This run uses the ASAP7 PDK with modified .lib files. The gates' delay, capacitance and power values were changed, so the results differ from those of the original ASAP7. The other PDK files (.lef, .gds, wire RC) are unchanged.

**config.mk**
```make
export PLATFORM = asap7
export DESIGN_NAME = ours_vld_rdy_rr_disp_flat
export DESIGN_NICKNAME = d
export VERILOG_FILES = /design/src/rtl/ours_vld_rdy_rr_disp_if.sv /design/src/rtl/ours_vld_rdy_rr_disp.sv /design/src/flat_wrapper.sv
export SDC_FILE = /design/constraint.sdc
export NUM_CORES = 1
export LEC_CHECK = 0
export BUFFER_PORTS_ARGS = -buffer_cell BUFx3_ASAP7_75t_R
export CORE_ASPECT_RATIO = 1.1
export CORE_MARGIN = 2.5
export CORE_UTILIZATION = 45
export CORNER = TC
export CTS_CLUSTER_SIZE = 24
export DETAILED_ROUTE_END_ITERATION = 16
export PLACE_DENSITY = 0.69
export SYNTH_ARGS = -nofsm -noshare
export SYNTH_HDL_FRONTEND = slang
export SYNTH_SLANG_ARGS = --single-unit
export TC_NLDM_LIB_FILES = /design/modified/asap7sc7p5t_AO_RVT_TT_nldm_211120.lib /design/modified/asap7sc7p5t_INVBUF_RVT_TT_nldm_220122.lib /design/modified/asap7sc7p5t_OA_RVT_TT_nldm_211120.lib /design/modified/asap7sc7p5t_SIMPLE_RVT_TT_nldm_211120.lib /design/modified/asap7sc7p5t_SEQ_RVT_TT_nldm_220123.lib
```
**constraint.sdc**
```tcl
# times in ps, capacitances in fF
create_clock -name clk -period 360 [get_ports clk]
set_input_delay 18 -clock clk [delete_from_list [all_inputs] [get_ports clk]]
set_output_delay 18 -clock clk [all_outputs]
set_load 0.5 [all_outputs]
```
**src/rtl/ours_vld_rdy_rr_disp_if.sv**
```systemverilog
// Valid/ready bundle for the round-robin dispatcher: one upstream channel in,
// N_OUTPUT one-hot downstream channels out sharing a single data bus.
interface ours_vld_rdy_rr_disp_if #(
    parameter int N_OUTPUT   = 2,
    parameter int DATA_WIDTH = 32
);
    logic                  in_vld;
    logic                  in_rdy;
    logic [DATA_WIDTH-1:0] in_data;
    logic [N_OUTPUT-1:0]   out_vld;
    logic [N_OUTPUT-1:0]   out_rdy;
    logic [DATA_WIDTH-1:0] out_data;

    // Driver side: upstream producer plus downstream consumers
    modport master (
        output in_vld, in_data, out_rdy,
        input  in_rdy, out_vld, out_data
    );

    // Dispatcher side
    modport slave (
        input  in_vld, in_data, out_rdy,
        output in_rdy, out_vld, out_data
    );
endinterface

```
**src/rtl/ours_vld_rdy_rr_disp.sv**
```systemverilog
// One-deep registered dispatcher: each accepted beat is steered to the next
// ready downstream channel in round-robin order after the last one used.
module ours_vld_rdy_rr_disp #(
    parameter int N_OUTPUT       = 2,
    parameter int DATA_WIDTH     = 32,
    parameter int BACKEND_DOMAIN = 0
) (
    input  logic                    clk,
    input  logic                    rstn,
    ours_vld_rdy_rr_disp_if.slave   bus
);
    // BACKEND_DOMAIN is a pass-through tag only; the zero product keeps it referenced
    localparam int IDX_W = ((N_OUTPUT > 1) ? $clog2(N_OUTPUT) : 1) + 0 * BACKEND_DOMAIN;
    localparam logic [IDX_W-1:0] LAST_IDX = IDX_W'(N_OUTPUT - 1);

    typedef enum logic {EMPTY = 1'b0, FULL = 1'b1} state_t;

    state_t                state_reg;
    logic [DATA_WIDTH-1:0] data_reg;
    logic [N_OUTPUT-1:0]   tgt_reg;
    logic [IDX_W-1:0]      last_id_reg;

    logic [IDX_W-1:0]      sel;
    logic [IDX_W-1:0]      cand;
    logic                  found;
    logic [N_OUTPUT-1:0]   sel_onehot;
    logic                  hs;
    logic                  accept;

    assign bus.out_vld  = (state_reg == FULL) ? tgt_reg : '0;
    assign bus.out_data = data_reg;
    assign hs           = |(bus.out_vld & bus.out_rdy);
    // Gated by rstn so in_rdy is low throughout reset even though state is EMPTY
    assign bus.in_rdy   = rstn & ((state_reg == EMPTY) | hs);
    assign accept       = bus.in_vld & bus.in_rdy;

    // Search last_id+1, last_id+2, ... with exact modulo wrap; default is last_id+1
    always_comb begin
        sel   = (last_id_reg == LAST_IDX) ? '0 : last_id_reg + 1'b1;
        found = 1'b0;
        cand  = '0;
        for (int k = 1; k <= N_OUTPUT; k++) begin
            cand = IDX_W'((int'(last_id_reg) + k) % N_OUTPUT);
            if (!found && bus.out_rdy[cand]) begin
                sel   = cand;
                found = 1'b1;
            end
        end
    end

    for (genvar gi = 0; gi < N_OUTPUT; gi++) begin : g_onehot
        assign sel_onehot[gi] = (sel == IDX_W'(gi));
    end

    always_ff @(posedge clk or negedge rstn) begin
        if (!rstn) begin
            state_reg   <= EMPTY;
            data_reg    <= '0;
            tgt_reg     <= '0;
            last_id_reg <= LAST_IDX;
        end else if (accept) begin
            // Covers both EMPTY capture and back-to-back capture on a handshake
            state_reg   <= FULL;
            data_reg    <= bus.in_data;
            tgt_reg     <= sel_onehot;
            last_id_reg <= sel;
        end else if (hs) begin
            state_reg   <= EMPTY;
        end
    end
endmodule

```
**src/flat_wrapper.sv**
```systemverilog
// flat-port wrapper written by rule: the top's interface ports become plain ports
module ours_vld_rdy_rr_disp_flat 
#(
    parameter int N_OUTPUT       = 2,
    parameter int DATA_WIDTH     = 32,
    parameter int BACKEND_DOMAIN = 0
)
  (clk, rstn, bus_in_vld, bus_in_data, bus_out_rdy, bus_in_rdy, bus_out_vld, bus_out_data);
  ours_vld_rdy_rr_disp_if #(.N_OUTPUT(N_OUTPUT), .DATA_WIDTH(DATA_WIDTH)) bus_i ();
  input  logic clk;
  input  logic rstn;
  input wire logic [$bits(bus_i.in_vld)-1:0] bus_in_vld;
  input wire logic [$bits(bus_i.in_data)-1:0] bus_in_data;
  input wire logic [$bits(bus_i.out_rdy)-1:0] bus_out_rdy;
  output wire logic [$bits(bus_i.in_rdy)-1:0] bus_in_rdy;
  output wire logic [$bits(bus_i.out_vld)-1:0] bus_out_vld;
  output wire logic [$bits(bus_i.out_data)-1:0] bus_out_data;
  assign bus_i.in_vld = bus_in_vld;
  assign bus_i.in_data = bus_in_data;
  assign bus_i.out_rdy = bus_out_rdy;
  assign bus_in_rdy = bus_i.in_rdy;
  assign bus_out_vld = bus_i.out_vld;
  assign bus_out_data = bus_i.out_data;
  ours_vld_rdy_rr_disp #(.N_OUTPUT(N_OUTPUT), .DATA_WIDTH(DATA_WIDTH), .BACKEND_DOMAIN(BACKEND_DOMAIN)) u_core (.clk(clk), .rstn(rstn), .bus(bus_i));
endmodule
```
**asap7_excerpts/config.mk**
```make
# From asap7/config.mk (excerpt)
# A value set with ?= is a default, which the design's own settings replace.
export DONT_USE_CELLS          = *x1p*_ASAP7* *xp*_ASAP7*
export DONT_USE_CELLS          += SDF* ICG*
export IO_PLACER_H             ?= M4
export IO_PLACER_V             ?= M5
export MIN_ROUTING_LAYER       ?= M2
export MIN_CLK_ROUTING_LAYER   ?= M4
export MAX_ROUTING_LAYER       ?= M7
```
**asap7_excerpts/tech.lef**
```lef
# From asap7/lef/asap7_tech_1x_201209.lef (excerpt)
LAYER M2
  TYPE ROUTING ;
  DIRECTION HORIZONTAL ;
  WIDTH 0.018 ;
  PITCH 0.045 0.036 ;
END M2
LAYER M3
  TYPE ROUTING ;
  DIRECTION VERTICAL ;
  PITCH 0.036 ;
  WIDTH 0.018 ;
END M3
LAYER M4
  TYPE ROUTING ;
  DIRECTION HORIZONTAL ;
  PITCH 0.048 ;
  WIDTH 0.024 ;
END M4
LAYER M5
  TYPE ROUTING ;
  DIRECTION VERTICAL ;
  PITCH 0.048 ;
  WIDTH 0.024 ;
END M5
LAYER M6
  TYPE ROUTING ;
  DIRECTION HORIZONTAL ;
  PITCH 0.064 ;
  WIDTH 0.032 ;
END M6
LAYER M7
  TYPE ROUTING ;
  DIRECTION VERTICAL ;
  PITCH 0.064 ;
  WIDTH 0.032 ;
  TYPE ROUTING ;
  DIRECTION VERTICAL ;
END M7
# From asap7/lef/asap7sc7p5t_28_R_1x_220121a.lef (excerpt)
SITE asap7sc7p5t
  CLASS CORE ;
  SIZE 0.054 BY 0.270 ;
END asap7sc7p5t
```
**asap7_excerpts/setRC.tcl**
```tcl
# From asap7/setRC.tcl (excerpt)
# Resistance in kohm and capacitance in fF, per um of wire. Final timing uses extracted values instead.
set_layer_rc -layer M2 -resistance 4.62311E-02 -capacitance 1.84542E-01
set_layer_rc -layer M3 -resistance 3.63251E-02 -capacitance 1.53955E-01
set_layer_rc -layer M4 -resistance 2.03083E-02 -capacitance 1.89434E-01
set_layer_rc -layer M5 -resistance 1.93005E-02 -capacitance 1.71593E-01
set_layer_rc -layer M6 -resistance 1.18619E-02 -capacitance 1.76146E-01
set_layer_rc -layer M7 -resistance 1.25311E-02 -capacitance 1.47030E-01
set_wire_rc -signal -resistance 3.23151E-02 -capacitance 1.73323E-01
set_wire_rc -clock -resistance 5.13971E-02 -capacitance 1.44549E-01
```
**asap7_excerpts/modified/cells.lib**
```liberty
/* modified .lib: these are not the original PDK's values */
/* An excerpt, not the whole library; the values are the modified ones that the flow read. It holds,
   for a selection of cell families, the type with the most instances after synthesis of run 1. It
   also covers part of the worst setup path after synthesis of run 1. Some of that path's arcs have
   their delay table, with only the index points near the path's slews and loads. Of an arc's
   conditions, only those that set its delay on the path are kept. The other tables are samples, cut
   to their first index points. Units and nominal conditions, the same in each file, are given once.
   Other cells, attributes and tables are omitted. */
/* /design/modified/asap7sc7p5t_AO_RVT_TT_nldm_211120.lib (modified) */
library (asap7sc7p5t_AO_RVT_TT_nldm_211120) {
  delay_model : table_lookup;
  capacitive_load_unit (1,ff);
  leakage_power_unit : "1pW";
  time_unit : "1ps";
  voltage_unit : "1V";
  nom_voltage : 0.7;
  lu_table_template (delay_template_7x7_x1) {
    variable_1 : input_net_transition;
    variable_2 : total_output_net_capacitance;
  }
  cell (AO21x1_ASAP7_75t_R) {
    area : 0.08748;
    leakage_power () {
      value : 84.9331;
    }
    pin (Y) {
      direction : output;
      function : "(A1 * A2) + (B)";
      max_capacitance : 46.08;
    }
    pin (A1) {
      direction : input;
      capacitance : 0.517103;
      rise_capacitance : 0.517103;
      fall_capacitance : 0.509155;
    }
    pin (A2) {
      direction : input;
      capacitance : 0.530119;
      rise_capacitance : 0.530119;
      fall_capacitance : 0.529737;
    }
    pin (B) {
      direction : input;
      capacitance : 0.530785;
      rise_capacitance : 0.524994;
      fall_capacitance : 0.530785;
    }
  }
  cell (AOI221x1_ASAP7_75t_R) {
    area : 0.20412;
    pin (Y) {
      direction : output;
      function : "(!A1 * !B1 * !C) + (!A1 * !B2 * !C) + (!A2 * !B1 * !C) + (!A2 * !B2 * !C)";
      max_capacitance : 46.08;
      timing () {
        related_pin : "A1";
        timing_sense : negative_unate;
        timing_type : combinational;
        when : "(A2 * !B1 * !B2 * !C)";
        cell_fall (delay_template_7x7_x1) {
          index_1 ("10, 20, 40");
          index_2 ("1.44, 2.88, 5.76");
          values ( \
            "21.9345, 30.6232, 47.5217", \
            "25.2581, 33.8306, 50.721", \
            "31.994, 40.3837, 57.8193" \
          );
        }
      }
    }
    pin (A1) {
      direction : input;
      capacitance : 0.820518;
      rise_capacitance : 0.80498;
      fall_capacitance : 0.820518;
    }
    pin (A2) {
      direction : input;
      capacitance : 0.77698;
      rise_capacitance : 0.768912;
      fall_capacitance : 0.77698;
    }
    pin (B1) {
      direction : input;
      capacitance : 0.820223;
      rise_capacitance : 0.808652;
      fall_capacitance : 0.820223;
    }
    pin (B2) {
      direction : input;
      capacitance : 0.782228;
      rise_capacitance : 0.776457;
      fall_capacitance : 0.782228;
    }
    pin (C) {
      direction : input;
      capacitance : 0.808406;
      rise_capacitance : 0.808406;
      fall_capacitance : 0.807722;
    }
  }
}
/* /design/modified/asap7sc7p5t_INVBUF_RVT_TT_nldm_220122.lib (modified) */
library (asap7sc7p5t_INVBUF_RVT_TT_nldm_211120) {
  lu_table_template (delay_template_7x7_x1) {
    variable_1 : input_net_transition;
    variable_2 : total_output_net_capacitance;
  }
  power_lut_template (power_template_7x7_x1) {
    variable_1 : input_transition_time;
    variable_2 : total_output_net_capacitance;
  }
  cell (BUFx6f_ASAP7_75t_R) {
    area : 0.1458;
    leakage_power () {
      value : 221.007;
    }
    pin (Y) {
      direction : output;
      function : "A";
      max_capacitance : 184.32;
      timing () {
        related_pin : "A";
        timing_sense : positive_unate;
        timing_type : combinational;
        cell_fall (delay_template_7x7_x1) {
          index_1 ("20, 40, 80");
          index_2 ("2.88, 5.76, 11.52");
          values ( \
            "16.3705, 18.0788, 20.98", \
            "21.0007, 22.7938, 25.7958", \
            "27.3954, 29.3472, 32.4745" \
          );
        }
      }
      internal_power () {
        related_pin : "A";
        rise_power (power_template_7x7_x1) {
          index_1 ("5, 10, 20");
          index_2 ("2.88, 5.76");
          values ( \
            "0.345496, 0.361147", \
            "0.338384, 0.35291", \
            "0.328421, 0.340528" \
          );
        }
      }
    }
    pin (A) {
      direction : input;
      capacitance : 0.92621;
      rise_capacitance : 0.925301;
      fall_capacitance : 0.92621;
    }
  }
  cell (INVx2_ASAP7_75t_R) {
    area : 0.05832;
    leakage_power () {
      value : 65.4835;
    }
    pin (Y) {
      direction : output;
      function : "!A";
      max_capacitance : 92.16;
    }
    pin (A) {
      direction : input;
      capacitance : 1.00196;
      rise_capacitance : 1.00196;
      fall_capacitance : 1.00095;
    }
  }
  cell (INVx3_ASAP7_75t_R) {
    area : 0.0729;
    pin (Y) {
      direction : output;
      function : "!A";
      max_capacitance : 92.16;
      timing () {
        related_pin : "A";
        timing_sense : negative_unate;
        timing_type : combinational;
        cell_rise (delay_template_7x7_x1) {
          index_1 ("10, 20, 40");
          index_2 ("1.44, 2.88, 5.76");
          values ( \
            "8.00181, 10.3471, 14.5289", \
            "10.6236, 13.7484, 18.6291", \
            "14.1385, 18.6199, 25.2928" \
          );
        }
      }
    }
    pin (A) {
      direction : input;
      capacitance : 1.48416;
      rise_capacitance : 1.48322;
      fall_capacitance : 1.48416;
    }
  }
}
/* /design/modified/asap7sc7p5t_OA_RVT_TT_nldm_211120.lib (modified) */
library (asap7sc7p5t_OA_RVT_TT_nldm_211120) {
  lu_table_template (delay_template_7x7_x1) {
    variable_1 : input_net_transition;
    variable_2 : total_output_net_capacitance;
  }
  power_lut_template (power_template_7x7_x1) {
    variable_1 : input_transition_time;
    variable_2 : total_output_net_capacitance;
  }
  cell (OA21x2_ASAP7_75t_R) {
    area : 0.10206;
    leakage_power () {
      value : 168.931;
    }
    pin (Y) {
      direction : output;
      function : "(A1 * B) + (A2 * B)";
      max_capacitance : 92.16;
      internal_power () {
        related_pin : "B";
        when : "(!A1 * A2)";
        rise_power (power_template_7x7_x1) {
          index_1 ("5, 10");
          index_2 ("1.44, 2.88");
          values ( \
            "0.18193, 0.190722", \
            "0.178051, 0.186578" \
          );
        }
      }
    }
    pin (A1) {
      direction : input;
      capacitance : 0.416013;
      rise_capacitance : 0.410359;
      fall_capacitance : 0.416013;
    }
    pin (A2) {
      direction : input;
      capacitance : 0.438668;
      rise_capacitance : 0.437943;
      fall_capacitance : 0.438668;
    }
    pin (B) {
      direction : input;
      capacitance : 0.42949;
      rise_capacitance : 0.42949;
      fall_capacitance : 0.423833;
    }
  }
  cell (OAI21x1_ASAP7_75t_R) {
    area : 0.11664;
    pin (Y) {
      direction : output;
      function : "(!A1 * !A2) + (!B)";
      max_capacitance : 46.08;
      timing () {
        related_pin : "B";
        timing_sense : negative_unate;
        timing_type : combinational;
        when : "(!A1 * A2)";
        cell_rise (delay_template_7x7_x1) {
          index_1 ("5, 10, 20");
          index_2 ("0.72, 1.44, 2.88");
          values ( \
            "5.58951, 7.01256, 9.83991", \
            "7.2224, 8.7641, 11.5341", \
            "9.55738, 11.6627, 15.0939" \
          );
        }
      }
    }
    pin (A1) {
      direction : input;
      capacitance : 0.8343;
      rise_capacitance : 0.8343;
      fall_capacitance : 0.822788;
    }
    pin (A2) {
      direction : input;
      capacitance : 0.714373;
      rise_capacitance : 0.714373;
      fall_capacitance : 0.714317;
    }
    pin (B) {
      direction : input;
      capacitance : 0.938018;
      rise_capacitance : 0.936413;
      fall_capacitance : 0.938018;
    }
  }
}
/* /design/modified/asap7sc7p5t_SIMPLE_RVT_TT_nldm_211120.lib (modified) */
library (asap7sc7p5t_SIMPLE_RVT_TT_nldm_211120) {
  lu_table_template (delay_template_7x7_x1) {
    variable_1 : input_net_transition;
    variable_2 : total_output_net_capacitance;
  }
  cell (AND2x2_ASAP7_75t_R) {
    area : 0.08748;
    leakage_power () {
      value : 89.8716;
    }
    pin (Y) {
      direction : output;
      function : "(A * B)";
      max_capacitance : 92.16;
      timing () {
        related_pin : "A";
        timing_sense : positive_unate;
        timing_type : combinational;
        cell_rise (delay_template_7x7_x1) {
          index_1 ("5, 10");
          index_2 ("1.44, 2.88, 5.76");
          values ( \
            "14.9124, 17.6622, 22.4398", \
            "15.842, 18.5835, 23.3795" \
          );
        }
      }
    }
    pin (A) {
      direction : input;
      capacitance : 0.454326;
      rise_capacitance : 0.454326;
      fall_capacitance : 0.441897;
    }
    pin (B) {
      direction : input;
      capacitance : 0.494743;
      rise_capacitance : 0.494463;
      fall_capacitance : 0.494743;
    }
  }
  cell (MAJx2_ASAP7_75t_R) {
    area : 0.13122;
    leakage_power () {
      value : 157.313;
    }
    pin (Y) {
      direction : output;
      function : "(A * B) + (A * C) + (B * C)";
      max_capacitance : 92.16;
      timing () {
        related_pin : "A";
        timing_sense : positive_unate;
        timing_type : combinational;
        cell_rise (delay_template_7x7_x1) {
          index_1 ("5, 10, 20");
          index_2 ("1.44, 2.88, 5.76");
          values ( \
            "20.9342, 24.649, 30.9563", \
            "22.3593, 26.0666, 32.3736", \
            "25.4841, 29.1769, 35.4831" \
          );
        }
      }
    }
    pin (A) {
      direction : input;
      capacitance : 0.496023;
      rise_capacitance : 0.495721;
      fall_capacitance : 0.496023;
    }
    pin (B) {
      direction : input;
      capacitance : 0.935999;
      rise_capacitance : 0.928579;
      fall_capacitance : 0.935999;
    }
    pin (C) {
      direction : input;
      capacitance : 0.795978;
      rise_capacitance : 0.795978;
      fall_capacitance : 0.795288;
    }
  }
  cell (NAND2x2_ASAP7_75t_R) {
    area : 0.1458;
    leakage_power () {
      value : 171.523;
    }
    pin (Y) {
      direction : output;
      function : "(!A) + (!B)";
      max_capacitance : 92.16;
      timing () {
        related_pin : "A";
        timing_sense : negative_unate;
        timing_type : combinational;
        cell_rise (delay_template_7x7_x1) {
          index_1 ("5, 10, 20");
          index_2 ("1.44, 2.88");
          values ( \
            "13.9158, 18.0145", \
            "16.202, 20.2449", \
            "21.1222, 25.2315" \
          );
        }
      }
    }
    pin (A) {
      direction : input;
      capacitance : 1.42232;
      rise_capacitance : 1.42232;
      fall_capacitance : 1.36718;
    }
    pin (B) {
      direction : input;
      capacitance : 1.50924;
      rise_capacitance : 1.50822;
      fall_capacitance : 1.50924;
    }
  }
  cell (NOR2x1_ASAP7_75t_R) {
    area : 0.08748;
    leakage_power () {
      value : 54.9821;
    }
    pin (Y) {
      direction : output;
      function : "(!A * !B)";
      max_capacitance : 46.08;
      timing () {
        related_pin : "A";
        timing_sense : negative_unate;
        timing_type : combinational;
        cell_rise (delay_template_7x7_x1) {
          index_1 ("5, 10, 20");
          index_2 ("0.72, 1.44, 2.88");
          values ( \
            "8.35653, 10.8827, 15.8593", \
            "9.71036, 12.2565, 17.2589", \
            "11.8598, 14.693, 19.7223" \
          );
        }
      }
    }
    pin (A) {
      direction : input;
      capacitance : 0.801088;
      rise_capacitance : 0.770994;
      fall_capacitance : 0.801088;
    }
    pin (B) {
      direction : input;
      capacitance : 0.813744;
      rise_capacitance : 0.813744;
      fall_capacitance : 0.811768;
    }
  }
  cell (OR3x1_ASAP7_75t_R) {
    area : 0.08748;
    leakage_power () {
      value : 52.3568;
    }
    pin (Y) {
      direction : output;
      function : "(A) + (B) + (C)";
      max_capacitance : 46.08;
      timing () {
        related_pin : "A";
        timing_sense : positive_unate;
        timing_type : combinational;
        cell_fall (delay_template_7x7_x1) {
          index_1 ("10, 20");
          index_2 ("1.44, 2.88");
          values ( \
            "22.4822, 26.8637", \
            "24.5997, 28.976" \
          );
        }
      }
    }
    pin (A) {
      direction : input;
      capacitance : 0.609254;
      rise_capacitance : 0.609254;
      fall_capacitance : 0.607094;
    }
    pin (B) {
      direction : input;
      capacitance : 0.569654;
      rise_capacitance : 0.557995;
      fall_capacitance : 0.569654;
    }
    pin (C) {
      direction : input;
      capacitance : 0.569948;
      rise_capacitance : 0.557202;
      fall_capacitance : 0.569948;
    }
  }
  cell (TIEHIx1_ASAP7_75t_R) {
    area : 0.04374;
    leakage_power () {
      value : 0.552405;
    }
    pin (H) {
      direction : output;
      function : "1";
    }
  }
}
/* /design/modified/asap7sc7p5t_SEQ_RVT_TT_nldm_220123.lib (modified) */
library (asap7sc7p5t_SEQ_RVT_TT_nldm_220123) {
  lu_table_template (delay_template_7x7) {
    variable_1 : input_net_transition;
    variable_2 : total_output_net_capacitance;
  }
  power_lut_template (passive_power_template_7x1) {
    variable_1 : input_transition_time;
  }
  cell (DFFASRHQNx1_ASAP7_75t_R) {
    area : 0.37908;
    leakage_power () {
      value : 311.639;
    }
    pin (QN) {
      direction : output;
      function : "IQN";
      max_capacitance : 46.08;
      timing () {
        related_pin : "CLK";
        timing_sense : non_unate;
        timing_type : rising_edge;
        cell_fall (delay_template_7x7) {
          index_1 ("5, 10");
          index_2 ("2.88, 5.76, 11.52");
          values ( \
            "64.5275, 77.4195, 98.1696", \
            "66.1876, 79.0795, 99.8342" \
          );
        }
      }
    }
    pin (CLK) {
      direction : input;
      capacitance : 0.374948;
      rise_capacitance : 0.374948;
      fall_capacitance : 0.373488;
      internal_power () {
        when : "(!D * !RESETN * !SETN * !QN)";
        rise_power (passive_power_template_7x1) {
          index_1 ("5, 10, 20");
          values ( \
            "0.259004, 0.256185, 0.251451" \
          );
        }
      }
    }
    pin (D) {
      direction : input;
      capacitance : 0.45496;
      rise_capacitance : 0.45496;
      fall_capacitance : 0.452592;
    }
    pin (RESETN) {
      direction : input;
      capacitance : 0.59923;
      rise_capacitance : 0.59923;
      fall_capacitance : 0.597232;
    }
    pin (SETN) {
      direction : input;
      capacitance : 0.874355;
      rise_capacitance : 0.872564;
      fall_capacitance : 0.874355;
    }
    ff (IQN,IQNN) {
      clear : "!SETN";
      clocked_on : "CLK";
      next_state : "!D";
      preset : "!RESETN";
    }
  }
}
```
(results with the modified .lib)
# The excerpt's cells in the synthesized netlist of run 1
# cell_type n area_um2
set synth_cells_by_type {}
lappend synth_cells_by_type {DFFASRHQNx1 36 13.647}
lappend synth_cells_by_type {OA21x2 33 3.368}
lappend synth_cells_by_type {OR3x1 33 2.887}
lappend synth_cells_by_type {BUFx6f 32 4.666}
lappend synth_cells_by_type {INVx2 21 1.225}
lappend synth_cells_by_type {AND2x2 4 0.350}
lappend synth_cells_by_type {AO21x1 3 0.262}
lappend synth_cells_by_type {OAI21x1 2 0.233}
lappend synth_cells_by_type {NOR2x1 2 0.175}
lappend synth_cells_by_type {AOI221x1 1 0.204}
lappend synth_cells_by_type {NAND2x2 1 0.146}
lappend synth_cells_by_type {MAJx2 1 0.131}
lappend synth_cells_by_type {INVx3 1 0.073}
lappend synth_cells_by_type {TIEHIx1 1 0.044}
lappend synth_cells_by_type {{other types (6)} 26 2.041}
lappend synth_cells_by_type {{all cells} 197 29.452}

# Cell delays on the worst setup path before layout of run 1
# OpenSTA, ideal clock, no wires.
dict set report synth_path_start {
  path_type {flip-flop to flip-flop}
  launch_clk_at_ps 0.0
}
# cell_type arc edges input_slew_ps fanout load_fF arc_delay_ps
set synth_arcs {}
lappend synth_arcs {DFFASRHQNx1 {CLK -> QN} {rise -> fall} 0.0 3 3.11 63.9}
lappend synth_arcs {INVx3 {A -> Y} {fall -> rise} 38.0 3 1.75 14.7}
lappend synth_arcs {AOI221x1 {A1 -> Y} {rise -> fall} 16.5 6 4.49 42.1}
lappend synth_arcs {BUFx6f {A -> Y} {fall -> fall} 69.7 10 5.73 27.6}
lappend synth_arcs {OR3x1 {A -> Y} {fall -> fall} 10.5 3 2.37 25.4}
lappend synth_arcs {OAI21x1 {B -> Y} {fall -> rise} 16.9 1 0.45 8.1}
dict set report synth_path_end {
  t_arrival_ps 181.9
  required_ps 333.8
  setup_slack_ps 151.9
}

(results with the modified .lib)
==> results of run 1 <==
==> placed cells by master (no fill, tap or decap) <==
cell type    count
OAI21x1          2
INVx3            1
AND2x2           4
OR3x1           33
NOR2x1           2
NAND2x2          1
NAND2x1          1
AOI221x1         1
AO221x2          1
AO21x1           3
DFFASRHQNx1     36
INVx4            9
MAJx2            1
INVx2           23
BUFx2           10
INVx1            5
BUFx4f           1
OA21x2          33
BUFx3           72
TIEHIx1         36
==> cells by family (layout without fill, tap and decap cells) <==
group                      count (synthesis)  count (layout)  synth area share, %
AOI/OAI and AO/OA                         40              40                 14.4
buffers and inverters                     78             121                 26.3
and+or+nand+nor                           41              41                 12.4
adders and majority gates                  1               1                0.446
DFF                                       36              36                 46.3
other                                      1              36                0.149
==> metal layers <==
metal  vias to the layer above  part of all wire [%]  track usage [%]
M7                           -                     0                0
M6                           0                     0                0
M5                           2                    11             2.79
M4                          52                    16             3.65
M3                         138                    39             7.45
M2                         959                    35             8.40
M1                         707                     -                -
==> through the flow <==
step / setup slack (ps) / utilization [%] / instance area [um^2]
2_1_floorplan: 152 / - / 31.0
3_3_place_gp: 117 / 54.1 / 33.6
3_5_place_dp: 115 / 54.1 / 33.6
4_1_cts: 113 / 55.5 / 34.5
5_1_grt: 100 / 55.6 / 34.5
6_report: 112 / 55.6 / 34.5
==> final cells by class <==
type	count	area, um^2	area share (%)
Clock buffer	6	0.481	1.39
Clock inverter	2	0.117	0.338
Inverter	36	2.30	6.67
Multi-Input combinational cell	82	8.00	23.2
Sequential cell	36	13.6	39.5
Tap cell	60	1.75	5.07
Tie cell	36	1.57	4.56
Timing Repair Buffer	77	6.66	19.3
==> cell usage after synthesis (all sizes together) <==
master,number
MAJ,1
NAND2,2
AOI221,1
DFFASRHQN,36
INV,36
TIEHI,1
BUF,42
NOR2,2
AO221,1
OR3,33
OA21,33
AND2,4
AO21,3
OAI21,2
==> worst max path at each step <==
| stage | cells past startpoint | slack (ps) | to |
|---|---|---|---|
| final | 5 | 112 | u_core.bus.out_data[12] |
| after global routing | 5 | 100 | u_core.bus.out_data[16] |
| after CTS | 5 | 113 | u_core.bus.out_data[28] |
| after detailed placement | 5 | 115 | u_core.bus.out_data[16] |
| after global placement | 5 | 117 | u_core.bus.out_data[27] |
| after floorplan | 5 | 152 | u_core.tgt_reg[1] |
==> what timing repair did <==
item / 4_1_cts / 5_1_grt
hold endpoints to repair: 36 / 1
setup buffers: 0 / 0
hold buffers: 4 / 1
==> power groups by stage <==
| stage | Sequential (uW) | Combinational (uW) | Clock, uW |
|---|---|---|---|
| 2_1_floorplan | 186 | 161 | 0 |
| 3_3_place_gp | 188 | 156 | 0 |
| 3_5_place_dp | 189 | 158 | 0 |
| 4_1_cts | 186 | 159 | 49.9 |
| 5_1_grt | 187 | 168 | 53.4 |
| 6_report | 185 | 155 | 48.4 |
==> worst min-delay path: stages <==
cell	delay, ps
BUFx3	12
OA21x2	20
OAI21x1	8
==> key figures, run 1 <==
Run status
  • Outcome: complete, no violations

Worst setup path
  • CP max stage delay: 72 ps
  • Cell Chain, Critical Path: INVx3 -> AOI221x1 -> BUFx3 -> OR3x1 -> OA21x2
  • Critical path peak fanout: 22
  • Worst EP arrival: 280 ps
  • Worst Setup Path Type: reg -> reg
  • FF-to-FF End: u_core.bus.out_data[12]
  • Startpoint Class: flip-flop
  • Largest delay share family, worst path: compound AO/OA/AOI/OAI gates
  • Critical path data required time: 393 ps
  • CP max-delay cell: DFFASRHQNx1
  • R2r setup slk: 112 ps
  • CP Launch Point: u_core.tgt_reg[1]
  • CP bufs+invs: 2
  • Reg2Reg Depth: 5
  • Crit path capture type: flip-flop
  • R2r startpoint: u_core.tgt_reg[1]

Route
  • Via count: 1858
  • Mean number of vias per cell: 5.55
  • WL M2: 219 um
  • Total Wirelength: 630 um
  • M4 WL post-DR: 99 um
  • DR iter-0 viols: 64
  • M3 WL: 244 um
  • DR WL/cell: 1.88 um
  • Final ANT Viol Nets: 0
  • Router iterations before antenna repair: 4
  • DRC Markers: 0

Power
  • VDD IR-drop max: 0.00200 V
  • Seq pwr share: 47.7%
  • P per Cell Area: 11200 nW/um^2
  • Pleak: 0.0191 uW
  • Int Power: 267 uW
  • Overall Power: 388 uW
  • Clock network power share: 12.5%
  • Total net switching power: 121 uW
  • Sw frac: 31.2%
  • Gate power share: 39.8%

STA
  • RSZ-0062 raised after global routing: false
  • Post-layout min period: 248 ps
  • Final hold slack: 6.13 ps
  • Hold Vio Cnt, Final: 0
  • Crit share post-route: 68.8%
  • Least-Margin Pin Slew: 162 ps
  • Max_slew headroom: 49.3%
  • Max-slew violations: 0
  • Fmax: 4040 MHz
  • Skew final: 3.58 ps
  • Setup Total Neg Slack: 0 ps
  • # setup viols final: 0

Die
  • Ports: 72
  • Initial Utilization: 47.4%
  • Row count: 30
  • Die ar.: 171 um^2
  • Die Wd: 12.7 um
  • Core footprint: 62.1 um^2
  • Die H: 13.5 um

Min path
  • Hold endpoint: u_core.tgt_reg[1]
  • Hold/Removal Path Class: in -> reg
  • Hold path cells: 3
  • HP Start: bus_out_rdy[1]

Clocking
  • CTS tree: done
  • Clock Tree Buf Depth: 2
  • Clock Tree Root: BUFx2
  • Worst skew pair latency: 36 ps
  • Total CTS buffers: 5
  • H-tree depth reported by CTS: 2
  • Post_cts resized: 0
  • Clk sinks: 36
  • Clk slew on worst S/H paths: 22 ps

Synth
  • Cells after Synth: 197
  • Synth top area cells: DFFASRHQNx1 46%, BUFx6f 16%, OA21x2 11%, OR3x1 9.8%, INVx2 4.2%
  • Yosys cell types: 20
  • Number of synthesized register bits: 36
  • Area leader, netlist: DFFASRHQNx1
  • Synth Warn #: 1
  • Sequential share of the synthesized area: 46.3%
  • Syn_area_per_cell: 0.150 um^2
  • Synth top area share: 46.3%
  • Syn Std Cell Area: 29.5 um^2

Global routing
  • GRT Residual Overflow: 0
  • Largest net degree at the start of global routing: 36
  • Global-route wire length before repair: 952 um
  • GR Util All Layers: 4.46%
  • Vias in the first global route: 1780

Job
  • Max_cap viols: 0

Placement
  • Final GP Congestion: 0.499
  • Placed Cells: 322
  • IO Port Bufs: 71
  • Hpwl dp: 474 um

Layout
  • # fillers: 364
  • N_diodes: 0
  • Nets@finish: 311
  • Post-Layout Cell Count: 335
  • Proportion of layout cells with a drive suffix above 1: 56.7%
  • Max reg flops: 32
  • Area Growth Syn to Fin: 17.3%
Note: power is estimated with default switching activity, not from simulation.
==> run 2: changes to the inputs <==
--- a/config.mk
+++ b/config.mk
@@ -12,7 +12,7 @@
 export CORNER = TC
 export CTS_CLUSTER_SIZE = 24
 export DETAILED_ROUTE_END_ITERATION = 16
-export PLACE_DENSITY = 0.69
+export PLACE_DENSITY = 0.72
 export SYNTH_ARGS = -nofsm -noshare
 export SYNTH_HDL_FRONTEND = slang
 export SYNTH_SLANG_ARGS = --single-unit
==> constraint.sdc (replaced) <==
# times in ps, capacitances in fF
create_clock -name clk -period 225 [get_ports clk]
set_input_delay 11.25 -clock clk [delete_from_list [all_inputs] [get_ports clk]]
set_output_delay 11.25 -clock clk [all_outputs]
set_load 0.5 [all_outputs]
(results with the modified .lib)
==> run 2 against run 1 <==
  * Routed wire length rose by 5.1%
  * Sequential power rose by 60%
  * Non-clock buffer count is 35 higher
  * Hold slack better by 3.2 ps
  * Count of clock-buffer cells in the layout did not move
  * Flip-flop and latch count is the same
  * Largest cell class unchanged
  * Largest power group unchanged
==> key figures, run 2 (synthesis gave the netlist of run 1 again) <==
Worst setup path
  • FF-to-FF End: u_core.bus.out_data[30]
  • Startpoint Class: flip-flop
  • CP max-delay cell: DFFASRHQNx1
  • Worst EP arrival: 229 ps
  • R2r setup slk: 17 ps
  • Cell Chain, Critical Path: INVx3 -> AO221x2 -> AND2x2 -> BUFx3 -> OA21x2
  • Crit path capture type: flip-flop
  • Reg2Reg Depth: 5
  • Largest delay share family, worst path: flip-flops
  • R2r startpoint: u_core.tgt_reg[1]
  • CP bufs+invs: 2
  • Critical path peak fanout: 19
  • CP max stage delay: 72 ps
  • Worst Setup Path Type: reg -> reg
  • Critical path data required time: 246 ps

Power
  • P per Cell Area: 17000 nW/um^2
  • VDD IR-drop max: 0.00304 V
  • Overall Power: 632 uW
  • Pleak: 0.0205 uW

Job
  • Max_cap viols: 0

Die
  • Die H: 13.5 um
  • Initial Utilization: 47.4%
  • Row count: 30
  • Die Wd: 12.7 um
  • Die ar.: 171 um^2
  • Core footprint: 62.1 um^2
  • Ports: 72

Route
  • DRC Markers: 0
  • Total Wirelength: 662 um
  • Mean number of vias per cell: 5.50
  • DR iter-0 viols: 105
  • Via count: 2034
  • Router iterations before antenna repair: 4
  • Final ANT Viol Nets: 0
  • DR WL/cell: 1.79 um

Layout
  • Proportion of layout cells with a drive suffix above 1: 61.6%
  • Commonest non-fill, non-tap cell in the layout: BUFx3
  • Nets@finish: 346
  • Area Growth Syn to Fin: 26.2%
  • Max reg flops: 32
  • Most frequent cells in the layout: 77 x BUFx3, 40 x BUFx2, 36 x DFFASRHQNx1, 36 x TIEHIx1
  • N_diodes: 0
  • Post-Layout Inst Area: 37.2 um^2
  • # fillers: 326

STA
  • RSZ-0062 raised after global routing: false
  • Max_slew headroom: 75.7%
  • Skew final: 3.28 ps
  • Final WS setup: 16.9 ps
  • Hold Vio Cnt, Final: 0
  • Post-layout min period: 208 ps
  • Max-slew violations: 0
  • Setup Total Neg Slack: 0 ps
  • Crit share post-route: 92.5%
  • Least-Margin Pin Slew: 77.6 ps
  • Fmax: 4810 MHz
  • # setup viols final: 0

Clocking
  • CTS tree: done
  • Clk slew on worst S/H paths: 23 ps
  • Total CTS buffers: 5
  • H-tree depth reported by CTS: 2
  • Clock Tree Buf Depth: 2
  • Clk sinks: 36
  • Post-CTS Setup Inserts: 0
  • Post_cts resized: 0
  • Worst skew pair latency: 37 ps
  • Clock Tree Root: BUFx2

Placement
  • IO Port Bufs: 71
  • Final GP Congestion: 0.504
  • Placement Setup Slack: 23.9 ps
  • Placed instance area: 34.0 um^2
  • Hpwl dp: 497 um

Min path
  • Hold path cells: 4
  • Hold endpoint: u_core.tgt_reg[1]
  • HP Start: bus_in_vld
  • Hold/Removal Path Class: in -> reg

Global routing
  • Global-route wire length before repair: 982 um
  • GRT Residual Overflow: 0
  • Vias in the first global route: 1852
  • Largest net degree at the start of global routing: 38
  • GR Util All Layers: 4.57%

Run status
  • Outcome: complete, no violations
-- run 2: cell count changes in the layout (fill, tap and decap cells not counted) --
cell / before / now
BUFx2: 10 / 40
BUFx3: 72 / 77
-- run 2: worst max-delay path by stage --
| stage | from | to | cells after the start |
|---|---|---|---|
| 6_report | u_core.tgt_reg[1] | u_core.bus.out_data[30] | 5 |
| 5_1_grt | u_core.state_reg | bus_in_rdy | 3 |
| 4_1_cts | u_core.state_reg | bus_in_rdy | 3 |
| 3_5_place_dp | u_core.tgt_reg[1] | u_core.bus.out_data[14] | 5 |
| 3_3_place_gp | u_core.tgt_reg[1] | u_core.bus.out_data[25] | 5 |
| 2_1_floorplan | u_core.tgt_reg[1] | u_core.tgt_reg[1] | 5 |
-- run 2: tightest hold or removal path, stage by stage --
cell and delay, ps:
BUFx3 10, AND2x2 15, OA21x2 17, OAI21x1 8
-- run 2: where the power goes --
part / internal [uW] / total (uW) / leakage, uW / switching, uW
combinational: 151 / 258 / 0.0129 / 107
sequential: 260 / 296 / 0.00731 / 36.5
clock: 23.8 / 77.5 / 0.000323 / 53.7
total: 435 / 632 / 0.0205 / 197
-- run 2: routing by layer --
layer | vias up | wire length [um] | global-route usage (%) | part of all wire, %
M7 | - | 0 | 0 | 0
M6 | 0 | 0 | 0 | 0
M5 | 0 | 63 | 2.89 | 9.5
M4 | 43 | 95 | 3.39 | 14
M3 | 142 | 288 | 7.89 | 44
M2 | 1072 | 215 | 8.59 | 32
M1 | 777 | - | - | -
-- run 2: layout make-up --
class,count,area [um^2],share of cell area [%]
flip-flops and latches,36,13.6,36.7
repair buffers,112,9.29,25.0
multi-input cells,82,8.00,21.5
inverters,36,2.30,6.20
well taps,60,1.75,4.71
tie cells,36,1.57,4.24
clock buffers,6,0.481,1.29
clock inverters,2,0.117,0.314
-- run 2: stage by stage --
stage                     hold slack, ps  std cells  utilization (%)
after floorplan                    -14.4        232                -
after global placement              34.2        327             54.8
after detailed placement            34.4        327             54.8
after CTS                         0.0147        349             57.4
after global routing                5.72        370             59.8
final                               9.34        370             59.8
-- run 2: timing repair --
item,4_1_cts,5_1_grt
endpoints found under the hold margin,49,22
setup endpoints to repair,0,0
hold buffers,14,21
==> run 3: changes to the inputs <==
--- a/config.mk
+++ b/config.mk
@@ -5,6 +5,7 @@
 export SDC_FILE = /design/constraint.sdc
 export NUM_CORES = 1
 export LEC_CHECK = 0
+export ABC_AREA = 1
 export BUFFER_PORTS_ARGS = -buffer_cell BUFx3_ASAP7_75t_R
 export CORE_ASPECT_RATIO = 1.1
 export CORE_MARGIN = 2.5
@@ -12,7 +13,7 @@
 export CORNER = TC
 export CTS_CLUSTER_SIZE = 24
 export DETAILED_ROUTE_END_ITERATION = 16
-export PLACE_DENSITY = 0.72
+export PLACE_DENSITY = 0.73
 export SYNTH_ARGS = -nofsm -noshare
 export SYNTH_HDL_FRONTEND = slang
 export SYNTH_SLANG_ARGS = --single-unit
(results with the modified .lib)
==> run 3 against run 2 <==
  * Global-route usage increased by 0.67 points
  * Maximum frequency shrank 2.3%
  * Synthesized cell count is 1.0% higher
  * Area after synthesis is 6.3% lower
  * Register-to-register slack better by 17 ps
  * Sequential share of layout area fell by 4.0 points
  * Critical path depth is 1 higher
  * Setup slack got worse by 5.0 ps
  * Hold slack worse by 4.8 ps
  * Power up 24%
  * First-iteration DRC count is 62% lower
==> key figures, run 3 <==
Clocking
  • CTS tree: done
  • Clock Tree Buf Depth: 2
  • Worst skew pair latency: 35 ps
  • Total CTS buffers: 5
  • Clk sinks: 36
  • Clk slew on worst S/H paths: 21 ps
  • Clock Tree Root: BUFx2
  • H-tree depth reported by CTS: 2

Worst setup path
  • CP bufs+invs: 4
  • Worst Setup Path Type: reg -> out
  • FF-to-FF End: u_core.bus.out_data[31]
  • R2r setup slk: 34 ps
  • Cell Chain, Critical Path: INVx1 -> OAI21x1 -> OAI21x1 -> BUFx10 -> INVx1 -> BUFx3
  • Critical path depth: 6
  • Critical path data required time: 214 ps
  • CP max-delay cell: DFFASRHQNx1
  • Startpoint Class: flip-flop
  • Worst EP arrival: 202 ps
  • Crit path capture type: primary output
  • CP max stage delay: 64 ps
  • Critical path peak fanout: 36
  • R2r startpoint: u_core.tgt_reg[0]
  • Largest delay share family, worst path: buffers and inverters
  • Reg2Reg Depth: 5

Synth
  • Synth top area cells: DFFASRHQNx1 49%, OAI21x1 31%, INVx1 11%, BUFx12f 3.8%, BUFx2 1.6%
  • Compound-Gate Fraction of Synth Area: 30.9%
  • Adder-cell area share of the yosys netlist: 0.476%
  • Synth Warn #: 1
  • Yosys cell types: 12
  • Syn_area_per_cell: 0.139 um^2
  • Simple-gate share of the synthesized area: 1.27%
  • Number of synthesized register bits: 36
  • Area leader, netlist: DFFASRHQNx1
  • Synth top area share: 49.5%
  • Cells after Synth: 199
  • Synth async-reset ratio: 100%
  • Most common cell in the netlist: OAI21x1
  • Main flop type after synthesis: DFFASRHQNx1
  • Sequential share of the synthesized area: 49.5%
  • Largest family of logic cells by synthesized area: compound AO/OA/AOI/OAI gates
  • Syn Std Cell Area: 27.6 um^2
  • Synth cell count leaders: 73 x OAI21x1, 70 x INVx1, 36 x DFFASRHQNx1, 6 x BUFx2, 4 x BUFx12f
  • Xor/xnor share of the synthesized area: 0%

Global routing
  • Vias in the first global route: 2280
  • Global-route wire length before repair: 1.10 mm
  • GRT Residual Overflow: 0
  • Largest net degree at the start of global routing: 37
  • GR Util All Layers: 5.24%

STA
  • # setup viols final: 0
  • Crit share post-route: 94.7%
  • Setup Total Neg Slack: 0 ps
  • RSZ-0062 raised after global routing: false
  • Post-layout min period: 213 ps
  • Skew final: 2.21 ps
  • Max_slew headroom: 71.6%
  • Max-slew violations: 0
  • Least-Margin Pin Slew: 90.9 ps
  • Hold Vio Cnt, Final: 0
  • Fmax: 4690 MHz

Placement
  • Final GP Congestion: 0.519
  • IO Port Bufs: 71
  • Hpwl dp: 494 um

Route
  • Router iterations before antenna repair: 3
  • Total Wirelength: 678 um
  • DR iter-0 viols: 40
  • DRC Markers: 0
  • M4 WL post-DR: 76 um
  • WL M2: 195 um
  • Mean number of vias per cell: 5.00
  • DR WL/cell: 1.56 um
  • Via count: 2169
  • Final ANT Viol Nets: 0
  • M3 WL: 361 um

Die
  • Row count: 29
  • Core footprint: 57.9 um^2
  • Initial Utilization: 47.6%
  • Die Wd: 12.5 um
  • Ports: 72
  • Die H: 13.2 um
  • Die ar.: 165 um^2

Layout
  • Commonest non-fill, non-tap cell in the layout: BUFx2
  • Area Growth Syn to Fin: 51.3%
  • Final core utilization: 72.0%
  • Nets@finish: 412
  • Most frequent cells in the layout: 75 x BUFx2, 74 x BUFx3, 73 x OAI21x1
  • Proportion of layout cells with a drive suffix above 1: 42.0%
  • Max reg flops: 32
  • N_diodes: 0

Power
  • Pleak: 0.0212 uW
  • Overall Power: 783 uW
  • P per Cell Area: 18800 nW/um^2
  • VDD IR-drop max: 0.00382 V

Min path
  • HP Start: bus_out_rdy[0]
  • Hold endpoint: u_core.tgt_reg[1]
  • Hold/Removal Path Class: in -> reg
  • Hold path cells: 3

Job
  • Max_cap viols: 0

Run status
  • Outcome: complete, no violations
[run 3: changes by cell type in the layout (fill, tap and decap cells not counted), sizes merged, moves of 2 or more]
cell	change
NAND2	-2
BUF	+35
INV	+35
OR3	-33
AND2	-4
AO21	-3
OA21	-33
OAI21	+71
[run 3: how the worst max path moves through the flow]
stage / startpoint / to / slack (ps)
finish: u_core.state_reg / bus_in_rdy / 12
detailed placement: u_core.state_reg / u_core.tgt_reg[1] / 18
global placement: u_core.state_reg / u_core.bus.out_data[24] / 23
global route: u_core.state_reg / bus_in_rdy / 0.2
CTS: u_core.state_reg / bus_in_rdy / 2
floorplan: u_core.state_reg / u_core.tgt_reg[0] / 39
[run 3: per-stage QoR]
stage | hold slack [ps] | std cells | area (um^2) | setup WS, ps
6_report | 4.51 | 434 | 41.7 | 12.0
3_5_place_dp | 27.1 | 357 | 35.9 | 18.0
3_3_place_gp | 26.8 | 357 | 35.9 | 22.7
5_1_grt | 1.97 | 434 | 41.7 | 0.167
2_1_floorplan | -14.4 | 234 | 29.1 | 39.3
4_1_cts | 3.68 | 433 | 41.6 | 2.00
[run 3: layer usage]
metal / share of wire, % / up-vias / global-route usage [%]
M1: - / 901 / -
M2: 29 / 1124 / 8.79
M3: 53 / 103 / 11.4
M4: 11 / 41 / 3.16
M5: 6.5 / 0 / 2.05
M6: 0 / 0 / 0
M7: 0 / - / 0
[run 3: final cells by class]
cell class / count / area [um^2]
Fill cell: 322 / 16.2
Inverter: 73 / 3.27
Clock buffer: 8 / 0.627
Tap cell: 58 / 1.69
Tie cell: 36 / 1.57
Multi-Input combinational cell: 78 / 9.00
Timing Repair Buffer: 145 / 11.9
Sequential cell: 36 / 13.6
[run 3: power breakdown]
group	total (uW)	switching (uW)	internal, uW
logic	382	198	184
registers	324	26.2	297
clock network	77.5	50.2	27.4
[run 3: cells by family (layout without fill, tap and decap cells)]
group                      after synthesis  after routing
other                                    1             36
adders and majority gates                1              1
DFF                                     36             36
buffers and inverters                   84            226
and+or+nand+nor                          4              4
AOI/OAI and AO/OA                       73             73
[run 3: worst min-delay path, delay by kind of cell]
| kind | cells | cell delay [ps] |
|---|---|---|
| AO/OA/AOI/OAI | 1 | 8 |
| adder cells (fa/ha/maj) | 1 | 25 |
| buffers and inverters | 1 | 11 |
[run 3: repair_timing]
action	CTS	global route
cloned	0	0
setup buffers	0	1
hold endpoints to repair	69	0
endpoints found under the setup margin	1	1
resized for setup	4	2
pin swaps	0	0
hold buffers	68	0
